$ cat src/rtl/lct_l1a_win_match_if.sv
// LCT/L1A coincidence bus: strobes and window size in, match/orphan pulses and status out.
// The master side drives the strobes and the slave side is the window matcher.
interface lct_l1a_win_match_if #(
  parameter int WIN_W = 4,
  parameter int CNT_W = 16
);
  logic             LCT_DLY;
  logic             L1A;
  logic [WIN_W-1:0] WIN;
  logic             L1A_MATCH;
  logic             L1A_NOMATCH;
  logic             LCT_ORPHAN;
  logic [WIN_W-1:0] MATCH_POS;
  logic             BUSY;
  logic [CNT_W-1:0] MATCH_CNT;
  logic [CNT_W-1:0] ORPHAN_CNT;

  modport master (
    output LCT_DLY, L1A, WIN,
    input  L1A_MATCH, L1A_NOMATCH, LCT_ORPHAN, MATCH_POS, BUSY, MATCH_CNT, ORPHAN_CNT
  );

  modport slave (
    input  LCT_DLY, L1A, WIN,
    output L1A_MATCH, L1A_NOMATCH, LCT_ORPHAN, MATCH_POS, BUSY, MATCH_CNT, ORPHAN_CNT
  );
endinterface

$ cat src/rtl/lct_l1a_win_match.sv
// Delayed-LCT / L1A coincidence window matcher with registered match, no-match and orphan pulses.
// Optional saturating event counters are built only when LCT_MATCH_CNT_EN is defined.
module lct_l1a_win_match #(
  parameter int WIN_W = 4,
  parameter int CNT_W = 16
) (
  input  logic                 CLK,
  input  logic                 RST_N,
  input  logic                 CE,
  lct_l1a_win_match_if.slave   bus
);

  typedef enum logic [0:0] {
    IDLE = 1'b0,
    OPEN = 1'b1
  } state_t;

  localparam logic [WIN_W-1:0] WIN_ZERO = {WIN_W{1'b0}};
  localparam logic [WIN_W-1:0] WIN_ONE  = WIN_W'(1'b1);

  state_t           state_r;
  logic [WIN_W-1:0] pos_r;
  logic [WIN_W-1:0] win_lat_r;
  logic [WIN_W-1:0] match_pos_r;
  logic             match_r;
  logic             nomatch_r;
  logic             orphan_r;
  logic             busy_r;

  logic [WIN_W-1:0] win_eff_s;
  logic [WIN_W-1:0] pos_last_s;
  logic             match_hit_s;
  logic             nomatch_hit_s;
  logic             orphan_hit_s;

  // Effective window size and last valid position of the open window.
  always_comb begin
    win_eff_s  = bus.WIN;
    pos_last_s = win_lat_r - WIN_ONE;
    if (bus.WIN == WIN_ZERO) begin
      win_eff_s = WIN_ONE;
    end else begin
      win_eff_s = bus.WIN;
    end
  end

  // Qualify this cycle's events; CE low suppresses every event so the counters freeze too.
  always_comb begin
    match_hit_s   = 1'b0;
    nomatch_hit_s = 1'b0;
    orphan_hit_s  = 1'b0;
    if (CE) begin
      case (state_r)
        IDLE: begin
          match_hit_s   = bus.LCT_DLY && bus.L1A;
          nomatch_hit_s = !bus.LCT_DLY && bus.L1A;
          orphan_hit_s  = bus.LCT_DLY && !bus.L1A && (win_eff_s == WIN_ONE);
        end
        OPEN: begin
          match_hit_s   = bus.L1A;
          nomatch_hit_s = 1'b0;
          orphan_hit_s  = !bus.L1A && (pos_r == pos_last_s);
        end
        default: begin
          match_hit_s   = 1'b0;
          nomatch_hit_s = 1'b0;
          orphan_hit_s  = 1'b0;
        end
      endcase
    end else begin
      match_hit_s   = 1'b0;
      nomatch_hit_s = 1'b0;
      orphan_hit_s  = 1'b0;
    end
  end

  // Window FSM with registered pulses; pos_r stays 0 in IDLE so a same-cycle match reports 0.
  always_ff @(posedge CLK) begin
    if (!RST_N) begin
      state_r     <= IDLE;
      pos_r       <= WIN_ZERO;
      win_lat_r   <= WIN_ZERO;
      match_pos_r <= WIN_ZERO;
      match_r     <= 1'b0;
      nomatch_r   <= 1'b0;
      orphan_r    <= 1'b0;
      busy_r      <= 1'b0;
    end else begin
      match_r   <= match_hit_s;
      nomatch_r <= nomatch_hit_s;
      orphan_r  <= orphan_hit_s;
      if (match_hit_s) begin
        match_pos_r <= pos_r;
      end
      if (CE) begin
        case (state_r)
          IDLE: begin
            if (bus.LCT_DLY && !bus.L1A) begin
              win_lat_r <= win_eff_s;
              if (win_eff_s != WIN_ONE) begin
                state_r <= OPEN;
                pos_r   <= WIN_ONE;
                busy_r  <= 1'b1;
              end
            end
          end
          OPEN: begin
            // A new LCT while open is ignored, including one arriving on the closing cycle.
            if (match_hit_s || orphan_hit_s) begin
              state_r <= IDLE;
              pos_r   <= WIN_ZERO;
              busy_r  <= 1'b0;
            end else begin
              pos_r <= pos_r + WIN_ONE;
            end
          end
          default: begin
            state_r <= IDLE;
            pos_r   <= WIN_ZERO;
            busy_r  <= 1'b0;
          end
        endcase
      end
    end
  end

  assign bus.L1A_MATCH   = match_r;
  assign bus.L1A_NOMATCH = nomatch_r;
  assign bus.LCT_ORPHAN  = orphan_r;
  assign bus.MATCH_POS   = match_pos_r;
  assign bus.BUSY        = busy_r;

`ifdef LCT_MATCH_CNT_EN
  logic [CNT_W-1:0] match_cnt_r;
  logic [CNT_W-1:0] orphan_cnt_r;

  function automatic logic [CNT_W-1:0] sat_inc(input logic [CNT_W-1:0] v);
    if (v == {CNT_W{1'b1}}) begin
      return v;
    end else begin
      return v + CNT_W'(1'b1);
    end
  endfunction

  // Saturating event counters, updated in the same edge that registers the pulse.
  always_ff @(posedge CLK) begin
    if (!RST_N) begin
      match_cnt_r  <= {CNT_W{1'b0}};
      orphan_cnt_r <= {CNT_W{1'b0}};
    end else begin
      if (match_hit_s) begin
        match_cnt_r <= sat_inc(match_cnt_r);
      end
      if (orphan_hit_s) begin
        orphan_cnt_r <= sat_inc(orphan_cnt_r);
      end
    end
  end

  assign bus.MATCH_CNT  = match_cnt_r;
  assign bus.ORPHAN_CNT = orphan_cnt_r;
`else
  assign bus.MATCH_CNT  = {CNT_W{1'b0}};
  assign bus.ORPHAN_CNT = {CNT_W{1'b0}};
`endif

endmodule

$ cat src/flat_wrapper.sv
// flat-port wrapper written by rule: the top's interface ports become plain ports
module lct_l1a_win_match_flat 
#(
  parameter int WIN_W = 4,
  parameter int CNT_W = 16
)
  (CLK, RST_N, CE, bus_LCT_DLY, bus_L1A, bus_WIN, bus_L1A_MATCH, bus_L1A_NOMATCH, bus_LCT_ORPHAN, bus_MATCH_POS, bus_BUSY, bus_MATCH_CNT, bus_ORPHAN_CNT);
  lct_l1a_win_match_if #(.WIN_W(WIN_W), .CNT_W(CNT_W)) bus_i ();
  input  logic CLK;
  input  logic RST_N;
  input  logic CE;
  input wire logic [$bits(bus_i.LCT_DLY)-1:0] bus_LCT_DLY;
  input wire logic [$bits(bus_i.L1A)-1:0] bus_L1A;
  input wire logic [$bits(bus_i.WIN)-1:0] bus_WIN;
  output wire logic [$bits(bus_i.L1A_MATCH)-1:0] bus_L1A_MATCH;
  output wire logic [$bits(bus_i.L1A_NOMATCH)-1:0] bus_L1A_NOMATCH;
  output wire logic [$bits(bus_i.LCT_ORPHAN)-1:0] bus_LCT_ORPHAN;
  output wire logic [$bits(bus_i.MATCH_POS)-1:0] bus_MATCH_POS;
  output wire logic [$bits(bus_i.BUSY)-1:0] bus_BUSY;
  output wire logic [$bits(bus_i.MATCH_CNT)-1:0] bus_MATCH_CNT;
  output wire logic [$bits(bus_i.ORPHAN_CNT)-1:0] bus_ORPHAN_CNT;
  assign bus_i.LCT_DLY = bus_LCT_DLY;
  assign bus_i.L1A = bus_L1A;
  assign bus_i.WIN = bus_WIN;
  assign bus_L1A_MATCH = bus_i.L1A_MATCH;
  assign bus_L1A_NOMATCH = bus_i.L1A_NOMATCH;
  assign bus_LCT_ORPHAN = bus_i.LCT_ORPHAN;
  assign bus_MATCH_POS = bus_i.MATCH_POS;
  assign bus_BUSY = bus_i.BUSY;
  assign bus_MATCH_CNT = bus_i.MATCH_CNT;
  assign bus_ORPHAN_CNT = bus_i.ORPHAN_CNT;
  lct_l1a_win_match #(.WIN_W(WIN_W), .CNT_W(CNT_W)) u_core (.CLK(CLK), .RST_N(RST_N), .CE(CE), .bus(bus_i));
endmodule
$ cat config.mk
export PLATFORM = asap7
export DESIGN_NAME = lct_l1a_win_match_flat
export DESIGN_NICKNAME = d
export VERILOG_FILES = /design/src/rtl/lct_l1a_win_match_if.sv /design/src/rtl/lct_l1a_win_match.sv /design/src/flat_wrapper.sv
export SDC_FILE = /design/constraint.sdc
export NUM_CORES = 1
export LEC_CHECK = 0
export BUFFER_PORTS_ARGS = -buffer_cell BUFx4_ASAP7_75t_R
export CORE_ASPECT_RATIO = 1.2
export CORE_UTILIZATION = 45
export CORNER = BC
export CTS_BUF_LIST = BUFx4_ASAP7_75t_R BUFx8_ASAP7_75t_R
export DETAILED_ROUTE_END_ITERATION = 12
export PLACE_DENSITY = 0.79
export SYNTH_ARGS = -nofsm -noshare
export SYNTH_HDL_FRONTEND = slang
export SYNTH_SLANG_ARGS = --single-unit
$ cat constraint.sdc
# times in ps, capacitances in fF
create_clock -name CLK -period 160 [get_ports CLK]
set_input_delay 8 -clock CLK [delete_from_list [all_inputs] [get_ports CLK]]
set_output_delay 8 -clock CLK [all_outputs]
set_load 5 [all_outputs]
==> impl_results.md, run 1 <==
- Detail Route M4 WL: 32 um
- TritonCTS clock tree: done
- DR DRC count: 0
- DRT Pass-1 Iters: 3
- PortBufs: 16
- M3 WL: 132 um
- Layout Nets: 177
- Clock buffer depth: 2
- Failing checks: setup timing
- Gr ovfl total: 0
- Largest family of logic cells by synthesized area: buffers and inverters
- Max-slew violations: 0
- DRT antenna net count: 0
- Seq cells post-synth: 17
- Crit Path Class: flip-flop to flip-flop
- Critical path capture point type: flip-flop
- Max cap viols: 0
- Core area: 32.5 um^2
- Adder-cell share of the synthesized area: 0%
- Mean Syn Cell Area: 0.112 um^2
- Xor/xnor share of the synthesized area: 3.38%
- Worst min-delay path class: input pin to flip-flop
- Yosys top cell area share: 32.8%
- Share of layout cells above drive strength 1: 34.1%
- Largest net degree at the start of global routing: 20
- PostCTS Resize Cnt: 0
- RSZ-0062 raised after global routing: true
- Postcts setup bufs: 0
- Max Freq: 5840 MHz
- Top cells by area, synth: DFFHQNx1 (33%), BUFx2 (18%), NAND2x1 (6.4%)
- Commonest cells post-synth: BUFx2 (37), INVx1 (19), DFFHQNx1 (17)
- Final core occ: 57.3%
- CP Cell Sequence: XNOR2x1 > OR3x1 > AO221x1 > OA22x2 > AO32x1
- Synth warn: 1
- Endpoints failing hold: 0
- P per Cell Area: 20700 mW/mm^2
- Total track usage: 6.00%
- DIE AREA: 60.9 um^2
- Die Wd: 7.29 um
- Ports: 49
- Status: finished, violations left
- Final wirelength: 279 um
- Dpl hpwl: 231 um
- Num CTS Buffers: 3
- Via density: 5.05
- Final weighted congestion in routability-driven placement: 0.495
- ANT cells: 0
- Leak pwr: 10.9 nW
- Vias: 1075
- Synth Flop Type: DFFHQNx1
- Fin Clk Skew: 1.40 ps
- Fin Setup TNS: -46.6 ps
- Final worst slack: -11.2 ps
- CTS Sinks: 17
- CP Launch Type: flip-flop
- Area growth from synthesis to layout: 23.3%
- Cell accounting for the most synthesized area: DFFHQNx1
- DRT iter0 DRCs: 34
- H-tree lvl count: 1
- Final instance count without filler cells: 213
- Fillers: 189
- Most common cell in the netlist: BUFx2
- Synth async-reset ratio: 0%
- Unique masters post-synth: 29
- M2 WL: 87 um
- Worst-path clk slew: 15 ps
- Cell count after synthesis: 135
- Num rows: 23
- Required time worst endpoint: 196 ps
- Critical Path AT: 208 ps
- Synthesized-area fraction occupied by and/or/nand/nor cells: 22.9%
- Period minus WS final: 171 ps
- Slowest cell on crit path: DFFHQNx2
- First-pass GRT wire length: 458 um
- Max FO, Critical Path: 5
- Avg WL per Cell: 1.31 um
- Synth Cell Area: 15.1 um^2
- Fin crit share: 107%
- Max stage delay on crit path: 52 ps
- Placed Instances: 202
- Final Setup Violations: 6
- Slew HR: 81.9%
- Complex-gate fraction of the synthesized area: 17.4%
- Clock root buffer: BUFx4
- Sequential cell area fraction in the yosys report: 32.8%
- Die Y: 8.35 um
- Starting Density: 46.5%
- VDD IR-drop max: 10300 uV
- Worst-Margin Slew: 57.9 ps
- Clock latency on the worst-skew pair: 38 ps
- Vias in the first global route: 1108
## kinds of logic after synthesis
| group | after synthesis |
|---|---|
| other | 1 |
| AO/OA/AOI/OAI | 22 |
| buffers and inverters | 56 |
| XOR/XNOR | 3 |
| flip-flops | 17 |
| AND/OR/NAND/NOR | 36 |
## sequential cells by signal, indices dropped and copies added, names as in the netlist
register,flops
u_core.win_lat_r,4
u_core.bus.MATCH_POS,4
u_core.bus.LCT_ORPHAN,1
u_core.bus.L1A_NOMATCH,1
u_core.bus.BUSY,1
u_core.pos_r,4
u_core.state_r,1
u_core.bus.L1A_MATCH,1
## path summary, 6_finish.rpt
| check | endpoint | slack (ps) | startpoint | cells past startpoint |
|---|---|---|---|---|
| min reg2reg | u_core.bus.MATCH_POS[2] | 57 | u_core.bus.MATCH_POS[2] | 2 |
| min | u_core.win_lat_r[0] | 1 | bus_WIN[0] | 3 |
| max | u_core.bus.BUSY | -11 | u_core.win_lat_r[1] | 5 |
| max reg2reg | u_core.bus.BUSY | -11 | u_core.win_lat_r[1] | 5 |
## placed cells by master (no fill, tap or decap), types with 2 or more instances in the layout
cell and count:
AO21x1 3, BUFx3 11, OA21x2 4, NOR2x1 4, AND3x1 3, XNOR2x1 2
INVx1 19, NAND2x1 11, OR3x1 3, AND4x1 4, BUFx2 7, OA211x2 7
TIELOx1 32, OR4x1 3, DFFHQNx1 16, AND2x2 3, BUFx4 20
## power breakdown
group          leakage, nW  internal [W]  switching, W
combinational         7.78     0.0000372     0.0000638
sequential            2.83      0.000169    0.00000598
clock                0.304     0.0000597     0.0000510
total                 10.9      0.000266      0.000121
## final cells by class
| type | instances | area, um^2 | area share, % |
|---|---|---|---|
| clock buffer | 4 | 0.408 | 2.19 |
| inverter | 19 | 0.831 | 4.46 |
| multi-input combinational | 61 | 6.59 | 35.3 |
| sequential | 17 | 4.97 | 26.7 |
| tap | 46 | 1.34 | 7.19 |
| tie | 32 | 1.40 | 7.51 |
| timing repair buffer | 34 | 3.11 | 16.7 |
## worst max-delay path: cells and delay by family (launching register included)
family | cells | cell delay (ps)
AO/OA/AOI/OAI | 3 | 73
XOR/XNOR | 1 | 22
flip-flops | 1 | 52
AND/OR/NAND/NOR | 1 | 21
## through the flow
stage / cell area, um^2 / hold slack, ps / total power [W] / setup WS [ps]
after floorplan: 16.5 / 10.8 / 0.000270 / -9.45
after global placement: 17.7 / 30.6 / 0.000275 / -10.5
final: 18.6 / 0.991 / 0.000387 / -11.2
after CTS: 18.6 / 0.716 / 0.000387 / -10.1
after detailed placement: 17.7 / 30.6 / 0.000277 / -14.8
after global routing: 18.6 / 0.135 / 0.000396 / -15.0
## what timing repair did
| action | in CTS | in global routing |
|---|---|---|
| pin swaps | 4 | 0 |
| hold buffers | 7 | 0 |
| setup endpoints to repair | 7 | 7 |
| hold endpoints to repair | 12 | 0 |
## routing by layer
layer	GRT usage (%)	vias to the layer above	share of wire (%)
M1	-	441	-
M2	10.7	528	31
M3	12.0	78	47
M4	3.04	28	11
M5	3.80	0	9.3
M6	0	0	0
M7	0	-	0
(Power assumes the default switching activity.)
==> run 2, diff against run 1 <==
Settings changed: CORE_UTILIZATION 45 to 46, HOLD_SLACK_MARGIN set to 3.0, PLACE_DENSITY 0.79 to 0.81, TNS_END_PERCENT set to 100.
==> run 2 against run 1 <==
The run still ends with setup timing unresolved. Worst setup slack improved by 5.2 ps. Global-route usage grew 0.17 points. Clock skew increased by 0.24 ps. Final area grew 0.94%. Sequential share of layout area down 0.25 points. Routed wire length decreased by 1.4%. Maximum frequency is 3.1% higher. Clock-buffer cell count unchanged. Largest cell class unchanged. Largest power group unchanged.
==> impl_results.md, run 2 (synthesis gave the netlist of run 1 again) <==
- H-tree lvl count: 1
- Largest net degree at the start of global routing: 20
- Via density: 5.18
- Crit path to: u_core.bus.BUSY
- Fin Clk Skew: 1.64 ps
- Final instance count without filler cells: 214
- Combinational power share: 26.5%
- Die Y: 8.28 um
- Num CTS Buffers: 3
- Critical Path AT: 204 ps
- Status: finished, violations left
- DR DRC count: 0
- Avg WL per Cell: 1.29 um
- Max-slew violations: 0
- PortBufs: 16
- Worst min-delay path class: input pin to flip-flop
- DRT Pass-1 Iters: 2
- DRT antenna net count: 0
- Share of layout cells above drive strength 1: 35.3%
- Worst-Margin Slew: 57.6 ps
- Total track usage: 6.17%
- Gr ovfl total: 0
- Worst-path clk slew: 15 ps
- Starting Density: 49.1%
- Hold Path Cell Cnt: 3
- First-pass GRT wire length: 471 um
- CTS Sinks: 17
- Final Setup Violations: 6
- Leading cell type in the layout, fill and taps excluded: TIELOx1
- Sw frac: 31.2%
- Ports: 49
- CP Launch Type: flip-flop
- Tot Pwr: 0.000388 W
- Slew HR: 82.0%
- RSZ-0062 raised after global routing: true
- Placement Cell Area: 17.6 um^2
- Crit Path Class: flip-flop to flip-flop
- RR Startpoint: u_core.pos_r[3]
- Dpl hpwl: 221 um
- R2R cell count: 5
- Failing checks: setup timing
- Layout Nets: 180
- Internal power: 0.000267 W
- Clock latency on the worst-skew pair: 38 ps
- TritonCTS clock tree: done
- Reg-to-reg slack, setup: -6 ps
- Required time worst endpoint: 198 ps
- Most frequent cells in the layout: TIELOx1 (32), BUFx4 (20), INVx1 (19)
- Sequential share of power: 44.9%
- ANT cells: 0
- Die Wd: 7.23 um
- Critical path origin: u_core.pos_r[3]
- Core area: 30.8 um^2
- Period minus WS final: 166 ps
- Num rows: 22
- FF-to-FF End: u_core.bus.BUSY
- PostCTS Resize Cnt: 0
- Max Freq: 6020 MHz
- Leak pwr: 11.2 nW
- Fin crit share: 104%
- Fin area: 18.8 um^2
- VDD IR-drop max: 9740 uV
- Vias in the first global route: 1173
- Critical path capture point type: flip-flop
- Area growth from synthesis to layout: 24.5%
- DRT iter0 DRCs: 18
- Clock root buffer: BUFx4
- Clock buffer depth: 2
- NetSw: 0.000121 W
- Endpoints failing hold: 0
- Max FO, Critical Path: 4
- Max cap viols: 0
- Fillers: 179
- Final worst slack: -6.02 ps
- Final weighted congestion in routability-driven placement: 0.496
- Hold Crit Start: bus_L1A
- Final wirelength: 275 um
- P per Cell Area: 20600 mW/mm^2
- Vias: 1108
- Clock network power share: 28.6%
- Placed Instances: 199
- Final core occ: 61.1%
- DIE AREA: 59.9 um^2
run 2: changes by cell type in the layout (fill, tap and decap cells not counted), sizes merged:
cell and delta:
BUF +3
run 2: per-stage QoR:
stage               hold WS [ps]  worst slack (ps)  setup TNS (ps)
floorplan                   10.8             -9.45           -36.3
global placement            30.5             -10.5           -45.8
detailed placement          30.6             -13.6           -68.3
CTS                         6.05             -6.07           -21.1
global route                6.45             -11.1           -51.8
finish                      6.68             -6.02           -21.6
run 2: metal layers:
| metal | track usage [%] | up-vias | wire (um) |
|---|---|---|---|
| M4 | 3.13 | 27 | 35 |
| M6 | 0 | 0 | 0 |
| M7 | 0 | - | 0 |
| M2 | 10.7 | 553 | 85 |
| M3 | 12.8 | 82 | 134 |
| M5 | 3.51 | 0 | 19 |
| M1 | - | 446 | - |
run 2: power groups by stage:
| stage | logic, W | clock network, W | registers (W) |
|---|---|---|---|
| floorplan | 0.0000910 | 0 | 0.000179 |
| global placement | 0.0000946 | 0 | 0.000180 |
| detailed placement | 0.0000956 | 0 | 0.000180 |
| CTS | 0.000101 | 0.000113 | 0.000175 |
| global route | 0.000107 | 0.000117 | 0.000175 |
| finish | 0.000103 | 0.000111 | 0.000174 |
run 2: repair_timing:
action,in CTS,in global routing
hold buffers,9,0
setup endpoints to repair,7,7
hold endpoints to repair,13,0
pin swaps,1,4
setup buffers,1,1
run 2: area by class of cell:
class	instances	area [um^2]	area share (%)
clock buffers	4	0.408	2.17
inverters	19	0.831	4.42
multi-input cells	61	6.59	35.0
flip-flops and latches	17	4.97	26.4
well taps	44	1.28	6.82
tie cells	32	1.40	7.44
repair buffers	37	3.34	17.7
run 2: how the worst min path moves through the flow:
stage	end	slack, ps
6_report	u_core.bus.L1A_NOMATCH	7
2_1_floorplan	u_core.bus.L1A_NOMATCH	11
3_5_place_dp	u_core.win_lat_r[0]	31
3_3_place_gp	u_core.win_lat_r[0]	31
5_1_grt	u_core.bus.L1A_NOMATCH	6
4_1_cts	u_core.bus.L1A_NOMATCH	6
run 2: worst max-delay path, stage by stage (launching register included):
cell and delay [ps]:
DFFHQNx1 44, XNOR2x1 26, AND4x1 18, OR4x1 30, OA22x2 24, AO32x1 22
==> run 3, diff against run 2 <==
Settings changed: CORE_ASPECT_RATIO 1.2 to not set, PLACE_DENSITY 0.81 to 0.85.
Clock period 160 ps to 140 ps, I/O delays scaled along.
==> run 3 against run 2 <==
The flow still finishes with violations (setup timing). Maximum frequency is 1.8% lower. Hold slack better by 0.23 ps. Worst setup slack worse by 23 ps. Clock power is 15% higher. Non-clock buffer count is 4 higher. Combinational power is 18% higher. Sequential power is 14% higher. Critical path depth is 1 higher. Cell count stayed put. Largest cell class unchanged. Highest routed layer unchanged.
==> impl_results.md, run 3 (synthesis gave the netlist of run 1 again) <==
- Clock latency on the worst-skew pair: 38 ps
- FF-to-FF End: u_core.bus.LCT_ORPHAN
- Vias in the first global route: 1145
- DR DRC count: 0
- M3 WL: 133 um
- Slowest cell on crit path: DFFHQNx2
- Required time worst endpoint: 171 ps
- Die Wd: 7.73 um
- Gr ovfl total: 0
- ANT cells: 0
- Critical path origin: u_core.win_lat_r[1]
- Leak pwr: 11.7 nW
- Fin Clk Skew: 1.36 ps
- Detail Route M4 WL: 47 um
- Hold Crit Start: RST_N
- Placement Cell Area: 18.0 um^2
- Dpl hpwl: 236 um
- Worst-path clk slew: 15 ps
- DRT antenna net count: 0
- PortBufs: 16
- Final weighted congestion in routability-driven placement: 0.497
- Avg WL per Cell: 1.39 um
- TritonCTS clock tree: done
- Layout Nets: 184
- Critical path capture point type: flip-flop
- H-tree lvl count: 1
- Vias: 1149
- Area growth from synthesis to layout: 26.8%
- Clock root buffer: BUFx4
- CP Launch Type: flip-flop
- Most frequent cells in the layout: TIELOx1 (32), BUFx4 (20), INVx1 (18)
- P per Cell Area: 23400 mW/mm^2
- Worst min-delay path class: input pin to flip-flop
- Final wirelength: 298 um
- Max Freq: 5910 MHz
- DIE AREA: 59.8 um^2
- Starting Density: 49.4%
- Die Y: 7.73 um
- Max FO, Critical Path: 4
- Hold Path Cell Cnt: 3
- Crit Path Class: flip-flop to flip-flop
- Via density: 5.37
- Fin Setup TNS: -196 ps
- Total track usage: 6.23%
- Endpoints failing hold: 0
- Max stage delay on crit path: 50 ps
- Ports: 49
- First-pass GRT wire length: 465 um
- DRT iter0 DRCs: 19
- VDD IR-drop max: 10100 uV
- Failing checks: setup timing
- Core area: 30.6 um^2
- Num CTS Buffers: 3
- Share of layout cells above drive strength 1: 38.5%
- Worst-Margin Slew: 34.6 ps
- M2 WL: 94 um
- Final Setup Violations: 10
- DRT Pass-1 Iters: 2
- R2R cell count: 6
- Critical Path AT: 200 ps
- Max cap viols: 0
- CP Cell Sequence: XNOR2x1 > OR3x1 > AO221x1 > BUFx3 > OAI22x1 > AND2x2
- Status: finished, violations left
- Period minus WS final: 169 ps
- Slew HR: 89.2%
- RR Startpoint: u_core.win_lat_r[1]
- Largest net degree at the start of global routing: 20
- Hold endpoint: u_core.pos_r[3]
- CTS Sinks: 17
- Reg-to-reg slack, setup: -29 ps
- Fin crit share: 121%
- Clock buffer depth: 2
- Final worst slack: -29.1 ps
- Num rows: 20
- Max-slew violations: 0
- Leading cell type in the layout, fill and taps excluded: TIELOx1
- Fin area: 19.2 um^2
- RSZ-0062 raised after global routing: true
-- run 3: per-stage QoR --
stage	total power, W	cells	setup WS (ps)	hold slack [ps]	util, %
2_1_floorplan	0.000309	166	-28.9	9.76	-
5_1_grt	0.000461	214	-30.9	7.26	62.6
4_1_cts	0.000448	212	-29.0	6.88	62.0
3_5_place_dp	0.000320	200	-33.8	29.9	58.7
3_3_place_gp	0.000319	200	-30.0	29.6	58.7
6_report	0.000450	214	-29.1	6.91	62.6
-- run 3: routing by layer --
metal / vias to the layer above / part of all wire (%) / track usage, %
M6: 0 / 0 / 0
M3: 94 / 45 / 12.2
M5: 0 / 7.0 / 3.86
M7: - / 0 / 0
M1: 454 / - / -
M2: 576 / 32 / 10.6
M4: 25 / 16 / 4.20
-- run 3: final cells by class --
cell class / count / area (um^2)
multi-input combinational: 61 / 6.62
clock buffer: 4 / 0.408
fill: 188 / 11.4
tap: 40 / 1.17
inverter: 19 / 0.846
sequential: 17 / 4.97
timing repair buffer: 41 / 3.76
tie: 32 / 1.40
-- run 3: what timing repair did --
item | in CTS | in global routing
hold buffers | 8 | 0
setup endpoints to repair | 10 | 14
pin swaps | 9 | 13
setup buffers | 0 | 2
resized for setup | 2 | 1
hold endpoints to repair | 12 | 0
-- run 3: power by group --
| group | internal [W] | switching (W) |
|---|---|---|
| sequential | 0.000193 | 0.00000665 |
| clock | 0.0000683 | 0.0000594 |
| combinational | 0.0000479 | 0.0000746 |
-- run 3: how the worst max path moves through the flow --
| stage | end | slack, ps |
|---|---|---|
| 2_1_floorplan | u_core.bus.BUSY | -29 |
| 3_3_place_gp | u_core.pos_r[1] | -30 |
| 3_5_place_dp | u_core.bus.BUSY | -34 |
| 4_1_cts | u_core.pos_r[1] | -29 |
| 5_1_grt | u_core.bus.LCT_ORPHAN | -31 |
| 6_report | u_core.bus.LCT_ORPHAN | -29 |
-- run 3: worst max-delay path, delay by kind of cell (launching register included) --
family | cells | cell delay [ps]
AND/OR/NAND/NOR | 2 | 37
buffers and inverters | 1 | 16
flip-flops | 1 | 50
XOR/XNOR | 1 | 23
AO/OA/AOI/OAI | 2 | 36
